File: src/rtl/muldiv_unit_pkg.sv
// Shared definitions for the RV32M iterative multiply/divide unit:
// operation encodings, FSM states and fixed constants.
package muldiv_unit_pkg;

  localparam int          ITER_COUNT  = 32;
  localparam logic [31:0] DIV_BY_ZERO = 32'hFFFF_FFFF;

  // funct3 of the M-extension instructions
  typedef enum logic [2:0] {
    OP_MUL    = 3'b000,
    OP_MULH   = 3'b001,
    OP_MULHSU = 3'b010,
    OP_MULHU  = 3'b011,
    OP_DIV    = 3'b100,
    OP_DIVU   = 3'b101,
    OP_REM    = 3'b110,
    OP_REMU   = 3'b111
  } mdu_op_e;

  typedef enum logic [1:0] {
    S_IDLE = 2'b00,
    S_CALC = 2'b01,
    S_DONE = 2'b10
  } mdu_state_e;

  function automatic logic is_div(input mdu_op_e op);
    return op[2];
  endfunction

  function automatic logic a_is_signed(input mdu_op_e op);
    return op inside {OP_MUL, OP_MULH, OP_MULHSU, OP_DIV, OP_REM};
  endfunction

  function automatic logic b_is_signed(input mdu_op_e op);
    return op inside {OP_MUL, OP_MULH, OP_DIV, OP_REM};
  endfunction

endpackage

File: src/rtl/muldiv_unit_negate.sv
// 64-bit conditional two's-complement negator, used both to take operand
// magnitudes and to apply the sign to the final result.
module mdu_negate (
  input  logic [63:0] i_value,
  input  logic        i_negate,
  output logic [63:0] o_value
);

  assign o_value = i_negate ? (~i_value + 64'd1) : i_value;

endmodule

File: src/rtl/muldiv_unit.sv
// Iterative RV32M multiply/divide unit: fixed 32-iteration shift-add multiply
// and restoring divide on operand magnitudes, sign applied on completion.
module muldiv_unit
  import muldiv_unit_pkg::*;
(
  input  logic        clk,
  input  logic        reset,
  input  logic        Start,
  input  logic        Flush,
  input  logic [2:0]  MDUOp,
  input  logic [31:0] SrcA,
  input  logic [31:0] SrcB,
  output logic        Busy,
  output logic        Done,
  output logic [31:0] MDUResult
);

  mdu_state_e  r_state, w_state_next;
  mdu_op_e     w_op_in, r_op;

  logic        w_a_neg, w_b_neg, w_res_neg_in;
  logic [63:0] w_mag_a_full, w_mag_b_full;
  logic [31:0] r_mag_a, r_mag_b;
  logic        r_res_neg, r_div_zero;
  logic [4:0]  r_cnt;
  logic        w_start, w_step, w_last;

  logic [63:0] r_acc, w_acc_next;
  logic [32:0] w_mul_sum;
  logic [31:0] r_rem, r_quo, w_rem_next, w_quo_next;
  logic [32:0] w_rem_shift;
  logic [33:0] w_rem_diff;
  logic        w_q_bit;

  logic [31:0] w_div_sel;
  logic [63:0] w_res_in, w_res_signed;
  logic [31:0] w_result;
  logic        w_unused;

  // ---------------- operand capture ----------------
  assign w_op_in = mdu_op_e'(MDUOp);
  assign w_a_neg = a_is_signed(w_op_in) & SrcA[31];
  assign w_b_neg = b_is_signed(w_op_in) & SrcB[31];

  // NOTE: every always_comb output gets a default first so no path leaves it unassigned (no latch).
  always_comb begin
    w_res_neg_in = w_a_neg ^ w_b_neg;
    if (w_op_in == OP_REM || w_op_in == OP_REMU) w_res_neg_in = w_a_neg;
  end

  mdu_negate u_neg_a (.i_value({32'b0, SrcA}), .i_negate(w_a_neg), .o_value(w_mag_a_full));
  mdu_negate u_neg_b (.i_value({32'b0, SrcB}), .i_negate(w_b_neg), .o_value(w_mag_b_full));

  assign w_start = (r_state == S_IDLE) && Start && !Flush;
  assign w_step  = (r_state == S_CALC) && !Flush;
  assign w_last  = (r_cnt == 5'(ITER_COUNT - 1));

  // ---------------- one iteration ----------------
  // Multiply: product register holds {partial sum, remaining multiplier bits}.
  assign w_mul_sum  = {1'b0, r_acc[63:32]} + (r_acc[0] ? {1'b0, r_mag_a} : 33'd0);
  assign w_acc_next = {w_mul_sum, r_acc[31:1]};

  // Divide: dividend bits shift out of r_quo as quotient bits shift in.
  assign w_rem_shift = {r_rem, r_quo[31]};
  assign w_rem_diff  = {1'b0, w_rem_shift} - {2'b00, r_mag_b};
  assign w_q_bit     = ~w_rem_diff[33];
  assign w_rem_next  = w_q_bit ? w_rem_diff[31:0] : w_rem_shift[31:0];
  assign w_quo_next  = {r_quo[30:0], w_q_bit};

  // ---------------- result formation ----------------
  assign w_div_sel = (r_op == OP_DIV || r_op == OP_DIVU) ? w_quo_next : w_rem_next;
  assign w_res_in  = is_div(r_op) ? {32'b0, w_div_sel} : w_acc_next;

  mdu_negate u_neg_res (.i_value(w_res_in), .i_negate(r_res_neg), .o_value(w_res_signed));

  always_comb begin
    w_result = w_res_signed[31:0];
    unique case (r_op)
      OP_MULH, OP_MULHSU, OP_MULHU: w_result = w_res_signed[63:32];
      OP_DIV, OP_DIVU:              if (r_div_zero) w_result = DIV_BY_ZERO;
      default:                      ;
    endcase
  end

  // Upper magnitude halves are always zero or sign fill; nothing reads them.
  assign w_unused = ^{w_mag_a_full[63:32], w_mag_b_full[63:32], w_rem_diff[32]};

  // ---------------- FSM ----------------
  // NOTE: sequential state uses non-blocking assignments so every flop samples pre-edge values.
  always_ff @(posedge clk or posedge reset) begin
    if (reset) r_state <= S_IDLE;
    else       r_state <= w_state_next;
  end

  always_comb begin
    w_state_next = r_state;
    unique case (r_state)
      S_IDLE:  if (w_start) w_state_next = S_CALC;
      S_CALC:  if (Flush) w_state_next = S_IDLE;
               else if (w_last) w_state_next = S_DONE;
      S_DONE:  w_state_next = S_IDLE;
      default: w_state_next = S_IDLE;
    endcase
  end

  assign Busy = (r_state == S_CALC);
  assign Done = (r_state == S_DONE);

  // ---------------- datapath registers ----------------
  // NOTE: datapath registers are reset too, so MDUResult reads 0 out of reset.
  always_ff @(posedge clk or posedge reset) begin
    if (reset) begin
      r_op       <= OP_MUL;
      r_mag_a    <= '0;
      r_mag_b    <= '0;
      r_res_neg  <= 1'b0;
      r_div_zero <= 1'b0;
      r_cnt      <= '0;
      r_acc      <= '0;
      r_rem      <= '0;
      r_quo      <= '0;
      MDUResult  <= '0;
    end else if (w_start) begin
      r_op       <= w_op_in;
      r_mag_a    <= w_mag_a_full[31:0];
      r_mag_b    <= w_mag_b_full[31:0];
      r_res_neg  <= w_res_neg_in;
      r_div_zero <= (SrcB == 32'd0);
      r_cnt      <= '0;
      r_acc      <= {32'b0, w_mag_b_full[31:0]};
      r_rem      <= '0;
      r_quo      <= w_mag_a_full[31:0];
    end else if (w_step) begin
      r_cnt <= r_cnt + 5'd1;
      r_acc <= w_acc_next;
      r_rem <= w_rem_next;
      r_quo <= w_quo_next;
      if (w_last) MDUResult <= w_result;
    end
  end

endmodule
File: config.mk
export PLATFORM = asap7
export DESIGN_NAME = muldiv_unit
export DESIGN_NICKNAME = d
export VERILOG_FILES = /design/src/rtl/muldiv_unit_pkg.sv /design/src/rtl/muldiv_unit_negate.sv /design/src/rtl/muldiv_unit.sv
export SDC_FILE = /design/constraint.sdc
export NUM_CORES = 1
export LEC_CHECK = 0
export BUFFER_PORTS_ARGS = -buffer_cell BUFx2_ASAP7_75t_R
export CORE_UTILIZATION = 25
export CORNER = BC
export DETAILED_ROUTE_END_ITERATION = 16
export PLACE_DENSITY = 0.39
export REMOVE_ABC_BUFFERS = 1
export SYNTH_ARGS = -nofsm -noshare
export SYNTH_HDL_FRONTEND = slang
export SYNTH_HIERARCHICAL = 1
export SYNTH_MINIMUM_KEEP_SIZE = 0
export SYNTH_SLANG_ARGS = --single-unit
File: constraint.sdc
# times in ps, capacitances in fF
create_clock -name clk -period 1065 [get_ports clk]
set_clock_uncertainty 10 [all_clocks]
set_input_delay 159.75 -clock clk [delete_from_list [all_inputs] [get_ports clk]]
set_output_delay 159.75 -clock clk [all_outputs]
set_load 1 [all_outputs]
-- Word-level counts from Yosys, hierarchy flattened
Cells that the tools add are included.
- register bits: 236
- bits of input ports: 71
- output and inout bits: 34
- add/subtract/negate cells: 6
- equality and inequality tests: 15
- mux-type cells: 22
- bitwise logic cells: 8
- reductions and logical operators: 16
- operator list (kind ; count):
    $mux W32 ; 10
    $mux W64 ; 4
    $add A32 B1 Y32 const B ; 2
    $add A64 B1 Y64 const B ; 1
    $not A32 Y32 ; 2
    $not A64 Y64 ; 1
    $pmux W32 S2 ; 1
    $sub A33 B32 Y34 ; 1
    $add A32 B32 Y33 ; 1
    $logic_not A32 Y1 ; 1
    $eq A3 B3 Y1 const B ; 5
    $mux W5 ; 2
    $eq A3 B2 Y1 const B ; 3
    $eq A3 B1 Y1 const B ; 2
    $mux W2 ; 3
    $add A5 B1 Y5 const B ; 1
    $eq A5 B5 Y1 const B ; 1
    $reduce_bool A5 Y1 ; 1
    $pmux W2 S2 ; 1
    $reduce_bool A4 Y1 ; 1
    $logic_and A1 B1 Y1 ; 3
    $logic_not A3 Y1 ; 1
    $ne A3 B2 Y1 const B ; 1
    $reduce_and A3 Y1 ; 1
    other kinds (14) ; 17

-- Longest topological paths before layout
Gate-level depths: netlist (run 1).
- word-level depth: 9
- depth in mapped cells: 26
- gate-level depth less buffers: 20

-- Cells and area by module
The synthesis (run 1) kept the hierarchy.
- modules (own cells, without submodules) (module ; instances ; cells an instance ; area each (µm²) ; sequential area each (µm²)):
    muldiv_unit ; 1 ; 1889 ; 255.383 ; 89.463
    mdu_negate ; 3 ; 250 ; 28.621 ; 0.000

-- Worst setup path after synthesis (run 1)
OpenSTA, ideal clock, no wires.
- path kind: register to register
- start: register r_acc[0]
- end: register MDUResult[31]
- arrival time: 603.9 ps
- slack: 436.3 ps
- stages on the path, launching flop included: 26
- path buffers: 6
- cells stage by stage: DFFASRHQNx1 BUFx6f BUFx2 BUFx2 BUFx2 BUFx2 BUFx2 OR3x1 FAx1 INVx1 OR2x2 MAJx2 OA21x2 OA22x2 OAI21x1 AOI21x1 OA222x2 XOR2x2 NOR2x1 OR4x1 OR5x1 OR5x1 OA21x2 XOR2x2 OA22x2 AO21x1
- elaborated cells on any way between the ends: 8
- RTL lines (item ; line ; text):
    from (decl) ; muldiv_unit.sv:28 ; logic [63:0] r_acc, w_acc_next;
    from (signal assigned) ; muldiv_unit.sv:130 ; r_acc <= {32'b0, w_mag_b_full[31:0]};
    from (signal assigned) ; muldiv_unit.sv:135 ; r_acc <= w_acc_next;
    $mux W32 ; muldiv_unit.sv:60 ; assign w_mul_sum = {1'b0, r_acc[63:32]} + (r_acc[0] ? {1'b0, r_mag_a} : 33'd0);
    $add A32 B32 Y33 ; muldiv_unit.sv:60 ;
    $mux W64 ; muldiv_unit.sv:72 ; assign w_res_in = is_div(r_op) ? {32'b0, w_div_sel} : w_acc_next;
    via w_res_in[55] ; muldiv_unit.sv:36 ; logic [63:0] w_res_in, w_res_signed;
    $not A64 Y64 ; muldiv_unit_negate.sv:9 ; assign o_value = i_negate ? (~i_value + 64'd1) : i_value;
    $add A64 B1 Y64 ; muldiv_unit_negate.sv:9 ;
    $mux W64 ; muldiv_unit_negate.sv:9 ;
    via w_res_signed[63] ; muldiv_unit.sv:36 ;
    $pmux W32 S2 ; muldiv_unit.sv:78 ; unique case (r_op)
    to (signal assigned) ; muldiv_unit.sv:138 ; if (w_last) MDUResult <= w_result;
    to (decl) ; muldiv_unit.sv:15 ; output logic [31:0] MDUResult
The timed path passes the listed nets, and every way through them passes these cells.
A chain may end at the register's enable or synchronous reset.

-- Final worst setup path (run 1)
Same ends and word-level chain as after synthesis.

==> results of run 1 <==
==> worst max-delay path, delay by kind of cell, from the launching register on <==
family,cells,cell delay [ps]
XOR/XNOR,2,54
AO/OA/AOI/OAI,8,167
buffers and inverters,2,90
AND/OR/NAND/NOR,6,171
flip-flops,1,43
==> state kept, by name (all words and copies together), names as in the netlist <==
register,cells
r_acc,64
MDUResult,32
r_mag_a,32
r_mag_b,32
r_quo,32
r_rem,32
r_cnt,5
r_op,3
r_state,2
r_div_zero,1
r_res_neg,1
==> final cells by class <==
cell class / count / area (µm²) / share of cell area
multi-input cells: 1759 / 198 / 0.597
flip-flops and latches: 236 / 89.5 / 0.269
tie cells: 236 / 10.3 / 0.0311
well taps: 323 / 9.42 / 0.0284
repair buffers: 118 / 9.27 / 0.0279
inverters: 192 / 8.44 / 0.0254
clock buffers: 29 / 6.90 / 0.0208
clock inverters: 1 / 0.146 / 0.000439
==> cells in the final DEF (no fill, tap or decap), types with 34 or more instances in the layout <==
cell / instances
OR4x1: 108
MAJx2: 34
AND2x2: 109
DFFASRHQNx1: 236
AO21x1: 149
XOR2x2: 101
OA21x2: 192
BUFx2: 109
OAI22x1: 59
OR2x2: 110
INVx1: 190
XNOR2x2: 181
NOR2x1: 116
OR5x1: 37
AO221x1: 77
TIEHIx1: 236
OR3x1: 93
NAND2x1: 132
OA22x2: 37
OA211x2: 37
AND3x1: 83
==> stage by stage <==
step / cells / power [W] / hold slack (ps)
after global routing: 2894 / 0.00249 / 30.2
after global placement: 2863 / 0.00210 / 28.2
after detailed placement: 2863 / 0.00209 / 29.0
final: 2894 / 0.00240 / 29.7
after CTS: 2893 / 0.00241 / 29.3
after floorplan: 2423 / 0.00189 / 26.6
==> metal layers <==
layer,vias up,share of wire
M6,0,0
M7,-,0
M2,14100,0.44
M3,1074,0.49
M1,8425,-
M4,116,0.057
M5,0,0.015
==> power groups by stage <==
stage | Sequential (W) | Combinational [W] | Clock, W
5_1_grt | 0.000586 | 0.00157 | 0.000331
4_1_cts | 0.000577 | 0.00151 | 0.000322
2_1_floorplan | 0.000578 | 0.00131 | 0
6_report | 0.000576 | 0.00151 | 0.000316
3_5_place_dp | 0.000582 | 0.00151 | 0
3_3_place_gp | 0.000582 | 0.00151 | 0
==> how the worst min path moves through the flow <==
| stage | startpoint | slack [ps] | end |
|---|---|---|---|
| 2_1_floorplan | r_div_zero | 27 | r_div_zero |
| 3_3_place_gp | r_div_zero | 28 | r_div_zero |
| 3_5_place_dp | r_div_zero | 29 | r_div_zero |
| 4_1_cts | r_div_zero | 29 | r_div_zero |
| 5_1_grt | r_div_zero | 30 | r_div_zero |
| 6_report | r_res_neg | 30 | r_res_neg |
==> impl_results.md, run 1 <==
* DP HPWL at just over 7000 µm
* Setup-failing EPs final at 0
* CTS max path bufs at 3
* Post-Syn Instances at 2363
* Yosys Warn Count at 35
* GRT M4 Usage at 0.0134
* Worst-path fanout max at 104
* Chip height at 37.2 µm
* CTS H-tree lvls at 1
* First-pass GRT wire length at 13700 µm
* Reg2reg setup slack at 448 ps
* Max Cap Viol at 0
* Clock power share at 0.131
* Port-buffer cells at about 100
* Critical Path Start Type: register
* Die ar. at 0.00138 mm²
* Final number of max-transition violations at 0
* M2 WL at 4250 µm
* M3 WL at approximately 4700 µm
* NetSw at between 0.001 and 0.0015 W
* Initial Util at 0.253
* Clock Latency Late Sink at 70 ps
* Share of cells above drive strength 1 at 0.381
* Cell Area, Synth at 309 µm²
* Setup crit end kind: register
* CP required at roughly 1100 ps
* Standard-cell rows at 129
* Setup Buffers After CTS at 0
* Antenna Cells at 0
* Final core occ at 0.272
* Worst slew margin at 0.202
* Via Count at 23700
* DP Area at around 320 µm²
* Detail Route Antenna Nets at 0
* Pleak at 195 nW
* Crit-path cells: BUFx6f, INVx1, OA21x2, OR3x1, AND2x2, OA22x2, OAI21x1, AOI21x1, OA222x2, XOR2x2, NOR2x1, OR4x1, OR5x1, OR5x1, OA21x2, XOR2x2, OA22x2, AO21x1
* Setup TNS at 0 ps
* Switch share at 0.417
* Final #Nets at 2633
* Reg2Reg Capture Point: MDUResult[31]
* Reg2reg start: r_acc[0]
* Core footprint at 0.00122 mm²
* Place WS at 458 ps
* Gpl congestion at about 0.58
* CP startpoint: r_acc[0]
* Pwr dens at about 7200 mW/mm²
* Grt ovf at 0
* Vias per Instance at between 8 and 9
* CTS tree: done
* First-pass DRT Iterations at 4
* Slowest stage delay, CP at approximately 60 ps
* GR Util M2 at 0.203
* Min cycle time layout at 617 ps
* Final Hold Violating Endpoints at 0
* Hold Crit Class: reg2reg
* Cts repair resizes at 0
* M3 usage at 0.165
* Worst Tran Pin Value at 255 ps
* Initial DRC Count at 613
* Worst Hold Depth at 1
* M4 WL post-DR at between 500 and 600 µm
* Status: finished, final reports clean
* Routed len/inst at 3.33 µm
* Fin area at 332 µm²
* Overall routing resource usage at 0.0806
* Clock transition at the registers of the reported paths at 12 ps
* Synth-to-Final Area Change at 7.41%
* Logic pwr share at 0.629
* CTS Hold Bufs at 0
* Mapped Avg Cell Area at 0.131 µm²
* Routed wire length at 9650 µm
* Vias in the first global route at ~21000
* Max Clock Freq at 1620 MHz
* Worst setup path class: reg2reg
* Horiz. Die Dim at 37.2 µm
* RSZ-0062 raised after global routing: false
* I/O pin total at 105
* Busiest grt layer: M2
* Internal power at 0.00140 W
* FF-to-FF path depth at 18
* Fin worst setup slack at 448 ps
* DRC viols at 0
* Critical Path Sink: MDUResult[31]
* Fill cells at 5629
* Critical path's slowest cell: INVx1
* VDD IR max at 1.60 mV
* Period utilization at 0.579
* CTS Buf Count at 17
* Sequential share of power at 0.240
* Largest net degree at the start of global routing at 112
* CP arrival at between 600 and 700 ps
* CTS Root Cell: BUFx8
* Clock sinks at 236
No activity file was read; power rests on OpenSTA's default activity.
==> inputs of run 2 (changes only) <==
==> constraint.sdc (replaced) <==
# times in ps, capacitances in fF
create_clock -name clk -period 640 [get_ports clk]
set_clock_uncertainty 10 [all_clocks]
set_input_delay 96 -clock clk [delete_from_list [all_inputs] [get_ports clk]]
set_output_delay 96 -clock clk [all_outputs]
set_load 1 [all_outputs]
==> impl_results.md, run 2 (synthesis gave the netlist of run 1 again) <==
* I/O pin total at 105 (unchanged)
* Min cycle time layout at 583 ps (-33.5 ps)
* VDD IR max at 2.60 mV (+63%)
* Routed len/inst at 3.33 µm (about the same)
* Pleak at 196 nW (+0.33%)
* Die ar. at 0.00138 mm² (unchanged)
* M3 WL at 4690 µm (-0.26%)
* Critical Path Start Type: register
* Fin worst setup slack at 56.9 ps (-391 ps)
* Worst Path Buf+Inv at 1 (-1)
* Worst setup path class: reg2reg
* Period utilization at 0.911 (+0.332)
* Total power draw at 0.00397 W (+65%)
* Worst slew margin at 0.0130 (-0.189)
* Setup crit end kind: register
* Critical path's slowest cell: DFFASRHQNx1
* Reg2reg start: r_quo[31]
* Via Count at 23900 (+0.63%)
* Clock Latency Late Sink at 70 ps (about the same)
* FF/Latch Area at 89.5 µm² (unchanged)
* Setup Buffers After CTS at 0 (unchanged)
* CTS Hold Bufs at 0 (unchanged)
* M2 WL at 4270 µm (+0.61%)
* Initial DRC Count at 456 (-26%)
* Cts repair resizes at 0 (unchanged)
* Setup-failing EPs final at 0 (unchanged)
* Worst-path fanout max at 6 (-94%)
* CTS max path bufs at 3 (unchanged)
* Initial Util at 0.253 (unchanged)
* Status: finished, final reports clean
* CTS H-tree lvls at 1 (unchanged)
* Synth-to-Final Area Change at 7.61%
* RSZ-0062 raised after global routing: false
* Reg2reg setup slack at 57 ps (-391 ps)
* Crit-path cells: INVx1, NOR2x1, FAx1, MAJx2, OA211x2, OR2x2, AND4x1, AO221x1, AO21x1, XOR2x2, AND2x2, OR4x1, OA211x2, OR4x1, OR5x1, OR4x1, OA21x2, XOR2x2, OA22x2, AO21x1
* Max reg flops at 64 (unchanged)
* Crit path max-delay family: simple AND/OR/NAND/NOR gates
* M4 WL post-DR at 542 µm (-2.0%)
* Final number of max-transition violations at 0 (unchanged)
* Largest net degree at the start of global routing at 106 (-5.4%)
* Place WS at 69.7 ps (-388 ps)
* FF-to-FF path depth at 20 (+2)
* Chip height at 37.2 µm (unchanged)
* Clock sinks at 236 (unchanged)
* CTS Root Cell: BUFx8
* Clock transition at the registers of the reported paths at 14 ps (about the same)
* Overall routing resource usage at 0.0813 (+0.000720)
* Antenna Cells at 0 (unchanged)
* Min Hold Slack at 28.2 ps (-1.46 ps)
* Max Clock Freq at 1720 MHz (+5.8%)
* Final #Nets at 2642 (+0.34%)
* Multi-input gate area in the final layout at 198 µm² (unchanged)
* Reg2Reg Capture Point: MDUResult[6]
* Most frequent CP cell: OR4x1
* CTS tree: done
* CP startpoint: r_quo[31]
* First-pass GRT wire length at 13800 µm (+0.61%)
* CP arrival at 624 ps (-36 ps)
* Share of cells above drive strength 1 at 0.382 (+0.00168)
* Setup TNS at 0 ps (unchanged)
* Standard-cell rows at 129 (unchanged)
* Grt ovf at 0 (unchanged)
* Worst Tran Pin Value at 316 ps (+60.4 ps)
* Vias per Instance at 8.22 (+0.39%)
* CP required at 681 ps (-427 ps)
* DP HPWL at 7320 µm (+1.2%)
* Most frequent cells in the layout: 236 x DFFASRHQNx1, 236 x TIEHIx1, 192 x OA21x2
* Pwr dens at 11900 mW/mm² (+65%)
* Horiz. Die Dim at 37.2 µm (unchanged)
* Gpl congestion at 0.575 (-1.5%)
* Max Cap Viol at 0 (unchanged)
* Hold Crit Class: in2async
* First-pass DRT Iterations at 4 (unchanged)
* Fill cells at 5692 (+1.1%)
* Routed wire length at 9670 µm (+0.27%)
* Vias in the first global route at 20300 (-1.3%)
* DRC viols at 0 (unchanged)
* Slowest stage delay, CP at 54 ps (-6 ps)
* Port-buffer cells at 104 (unchanged)
* Most flops, register: r_acc
* Detail Route Antenna Nets at 0 (unchanged)
* Core footprint at 0.00122 mm² (unchanged)
* CTS Buf Count at 17 (unchanged)
* Final Hold Violating Endpoints at 0 (unchanged)
run 2: cell types whose count changed in the layout (fill, tap and decap cells not counted):
cell,before,now
BUFx3,9,14
BUFx12,5,2
BUFx6f,4,7
BUFx2,109,107
INVx3,1,3
BUFx16f,15,16
BUFx8,5,6
INVx5,0,1
INVx8,1,0
run 2: how the worst max path moves through the flow:
stage / slack [ps] / cells after the start / endpoint
2_1_floorplan: -353 / 4 / r_acc[60]
3_3_place_gp: 68 / 20 / MDUResult[22]
3_5_place_dp: 70 / 20 / MDUResult[22]
4_1_cts: 61 / 20 / MDUResult[6]
5_1_grt: 48 / 20 / MDUResult[6]
6_report: 57 / 20 / MDUResult[6]
run 2: cell type report:
class	instances	share of cell area
tie	236	0.0310
timing repair buffer	127	0.0315
inverter	192	0.0254
multi-input combinational	1759	0.596
clock inverter	3	0.000745
tap	323	0.0283
sequential	236	0.269
clock buffer	25	0.0187
run 2: per-stage QoR:
stage / utilization / instance area (µm²) / instances
after detailed placement: 0.266 / 326 / 2871
after global placement: 0.266 / 326 / 2871
final: 0.272 / 333 / 2901
after floorplan: - / 306 / 2423
after global routing: 0.272 / 333 / 2901
after CTS: 0.272 / 332 / 2899
run 2: where the power goes:
part	internal (W)	leakage [nW]	switching (W)
registers	0.000703	27.1	0.000255
logic	0.00132	163	0.00120
clock network	0.000271	6.25	0.000221
total	0.00230	196	0.00167
run 2: per-layer routing:
metal	up-vias	global-route usage	part of all wire
M1	8441	-	-
M2	14200	0.209	0.44
M3	1158	0.164	0.48
M4	92	0.0110	0.056
M5	0	0.0102	0.017
M6	0	0	0
M7	-	0	0
==> inputs of run 3 (changes only) <==
--- a/config.mk
+++ b/config.mk
@@ -10,7 +10,6 @@
 export CORNER = BC
 export DETAILED_ROUTE_END_ITERATION = 16
 export PLACE_DENSITY = 0.39
-export REMOVE_ABC_BUFFERS = 1
 export SYNTH_ARGS = -nofsm -noshare
 export SYNTH_HDL_FRONTEND = slang
 export SYNTH_HIERARCHICAL = 1
==> impl_results.md, run 3 (synthesis gave the netlist of run 1 again) <==
* Status: finished, final reports clean
* Reg2reg setup slack at 64 ps (+7 ps)
* Port-buffer cells at 104 (unchanged)
* Share of cells above drive strength 1 at 0.383 (about the same)
* Cts repair resizes at 0 (unchanged)
* Reg2Reg Capture Point: MDUResult[30]
* Chip height at 37.2 µm (unchanged)
* M3 WL at 4770 µm (+1.9%)
* Largest net degree at the start of global routing at 104 (-1.9%)
* Min cycle time layout at 576 ps (-6.72 ps)
* DP HPWL at 7450 µm (+1.8%)
* VDD IR max at 2.58 mV (-0.90%)
* Routed len/inst at 3.35 µm (+0.40%)
* Hold EP: r_res_neg
* Routed wire length at 9710 µm (+0.43%)
* Setup crit end kind: register
* CTS tree: done
* Hold Crit Class: reg2reg
* Final Hold Violating Endpoints at 0 (unchanged)
* First-pass DRT Iterations at 4 (unchanged)
* Clock sinks at 236 (unchanged)
* HP Start: r_res_neg
* Max reg flops at 64 (unchanged)
* CP required at 681 ps (about the same)
* Pwr dens at 12000 mW/mm² (+0.62%)
* I/O pin total at 105 (unchanged)
* FF-to-FF path depth at 20 (unchanged)
* Clock transition at the registers of the reported paths at 13 ps (about the same)
* Most flops, register: r_acc
* Crit-path cells: BUFx6f, BUFx6f, AOI21x1, OR3x1, AND3x1, OA21x2, OA222x2, OAI21x1, AO221x1, NAND3x1, NAND2x1, XNOR2x2, NOR2x1, OR4x1, OR5x1, OR4x1, OA21x2, XOR2x2, OA22x2, AO21x1
* Worst slew margin at 0.145 (+0.132)
* Critical Path Start Type: register
* Synth-to-Final Area Change at 7.52% (about the same)
* Standard-cell rows at 129 (unchanged)
* M4 WL post-DR at 562 µm (+3.7%)
* Final #Nets at 2641 (-0.038%)
* Clock Latency Late Sink at 74 ps (+4 ps)
* First-pass GRT wire length at 13700 µm (-0.65%)
* Worst Tran Pin Value at 274 ps (-42.3 ps)
* Min Hold Slack at 29.9 ps (+1.62 ps)
* Gpl congestion at 0.595 (+3.5%)
* Setup-failing EPs final at 0 (unchanged)
* Critical path's slowest cell: DFFASRHQNx1
* Vias in the first global route at 20200 (-0.43%)
* Initial Util at 0.253 (unchanged)
* Pleak at 195 nW (-0.46%)
* Via Count at 23800 (-0.084%)
* CTS Buf Count at 17 (unchanged)
* Horiz. Die Dim at 37.2 µm (unchanged)
* Detail Route Antenna Nets at 0 (unchanged)
* CTS max path bufs at 3 (unchanged)
* Slowest stage delay, CP at 52 ps (-3 ps)
* Reg2reg start: r_acc[0]
* Antenna Cells at 0 (unchanged)
* Setup Buffers After CTS at 0 (unchanged)
* DRC viols at 0 (unchanged)
* Most frequent cells in the layout: 236 x DFFASRHQNx1, 236 x TIEHIx1, 192 x OA21x2
* Max Cap Viol at 0 (unchanged)
* Worst Hold Depth at 1
* CTS H-tree lvls at 1 (unchanged)
* Period utilization at 0.901 (-0.0105)
* M2 WL at 4210 µm (-1.6%)
* Vias per Instance at 8.21 (-0.12%)
* Max Clock Freq at 1740 MHz (+1.2%)
* RSZ-0062 raised after global routing: false
* Initial DRC Count at 588 (+29%)
* Grt ovf at 0 (unchanged)
* Core footprint at 0.00122 mm² (unchanged)
* Final number of max-transition violations at 0 (unchanged)
* Setup TNS at 0 ps (unchanged)
* Overall routing resource usage at 0.0809 (-0.000420)
* Die ar. at 0.00138 mm² (unchanged)
* CTS Root Cell: BUFx8
* CP arrival at 618 ps (-7 ps)
* Worst-path fanout max at 34 (+28)
* Worst setup path class: reg2reg
* CTS Hold Bufs at 0 (unchanged)
-- run 3: changes by cell type in the layout (fill, tap and decap cells not counted), sizes merged --
cell     previous run  this run
CKINVDC             0         1
-- run 3: stage by stage --
stage | total power [W] | util | cells | setup WS [ps] | cell area [µm²]
2_1_floorplan | 0.00316 | - | 2597 | 11.3 | 319
4_1_cts | 0.00400 | 0.272 | 2902 | 68.8 | 332
5_1_grt | 0.00413 | 0.272 | 2902 | 51.3 | 332
3_5_place_dp | 0.00349 | 0.266 | 2872 | 76.8 | 326
3_3_place_gp | 0.00350 | 0.266 | 2872 | 77.5 | 326
6_report | 0.00399 | 0.272 | 2902 | 63.6 | 332
-- run 3: worst max path at each step --
stage	startpoint	end	slack (ps)	cells after the start
2_1_floorplan	r_acc[0]	MDUResult[31]	11	25
3_3_place_gp	r_quo[31]	MDUResult[30]	77	20
3_5_place_dp	r_quo[31]	MDUResult[30]	77	20
4_1_cts	r_quo[31]	MDUResult[30]	69	20
5_1_grt	r_quo[31]	MDUResult[30]	51	20
6_report	r_acc[0]	MDUResult[30]	64	20
-- run 3: critical path, delay by kind of cell, from the launching register on --
kind	cells	cell delay, ps
AOI/OAI and AO/OA	8	164
xor gates and xnor gates	2	50
buffers and inverters	2	54
DFF	1	52
and+or+nand+nor	8	185
-- run 3: cell type report --
cell class / instances / area (µm²)
flip-flops and latches: 236 / 89.5
well taps: 323 / 9.42
multi-input cells: 1759 / 198
inverters: 192 / 8.44
repair buffers: 126 / 9.86
tie cells: 236 / 10.3
clock buffers: 26 / 6.14
fillers: 5619 / 890
clock inverters: 4 / 0.656
-- run 3: power breakdown --
part / switching [W] / leakage [nW] / internal [W]
clock: 0.000233 / 6.29 / 0.000268
combinational: 0.00121 / 162 / 0.00133
sequential: 0.000250 / 27.1 / 0.000703
-- run 3: metal layers --
metal | vias to the layer above | part of all wire | global-route usage
M1 | 8439 | - | -
M2 | 14200 | 0.43 | 0.203
M3 | 1125 | 0.49 | 0.166
M4 | 110 | 0.058 | 0.0134
M5 | 0 | 0.018 | 0.00944
M6 | 0 | 0 | 0
M7 | - | 0 | 0
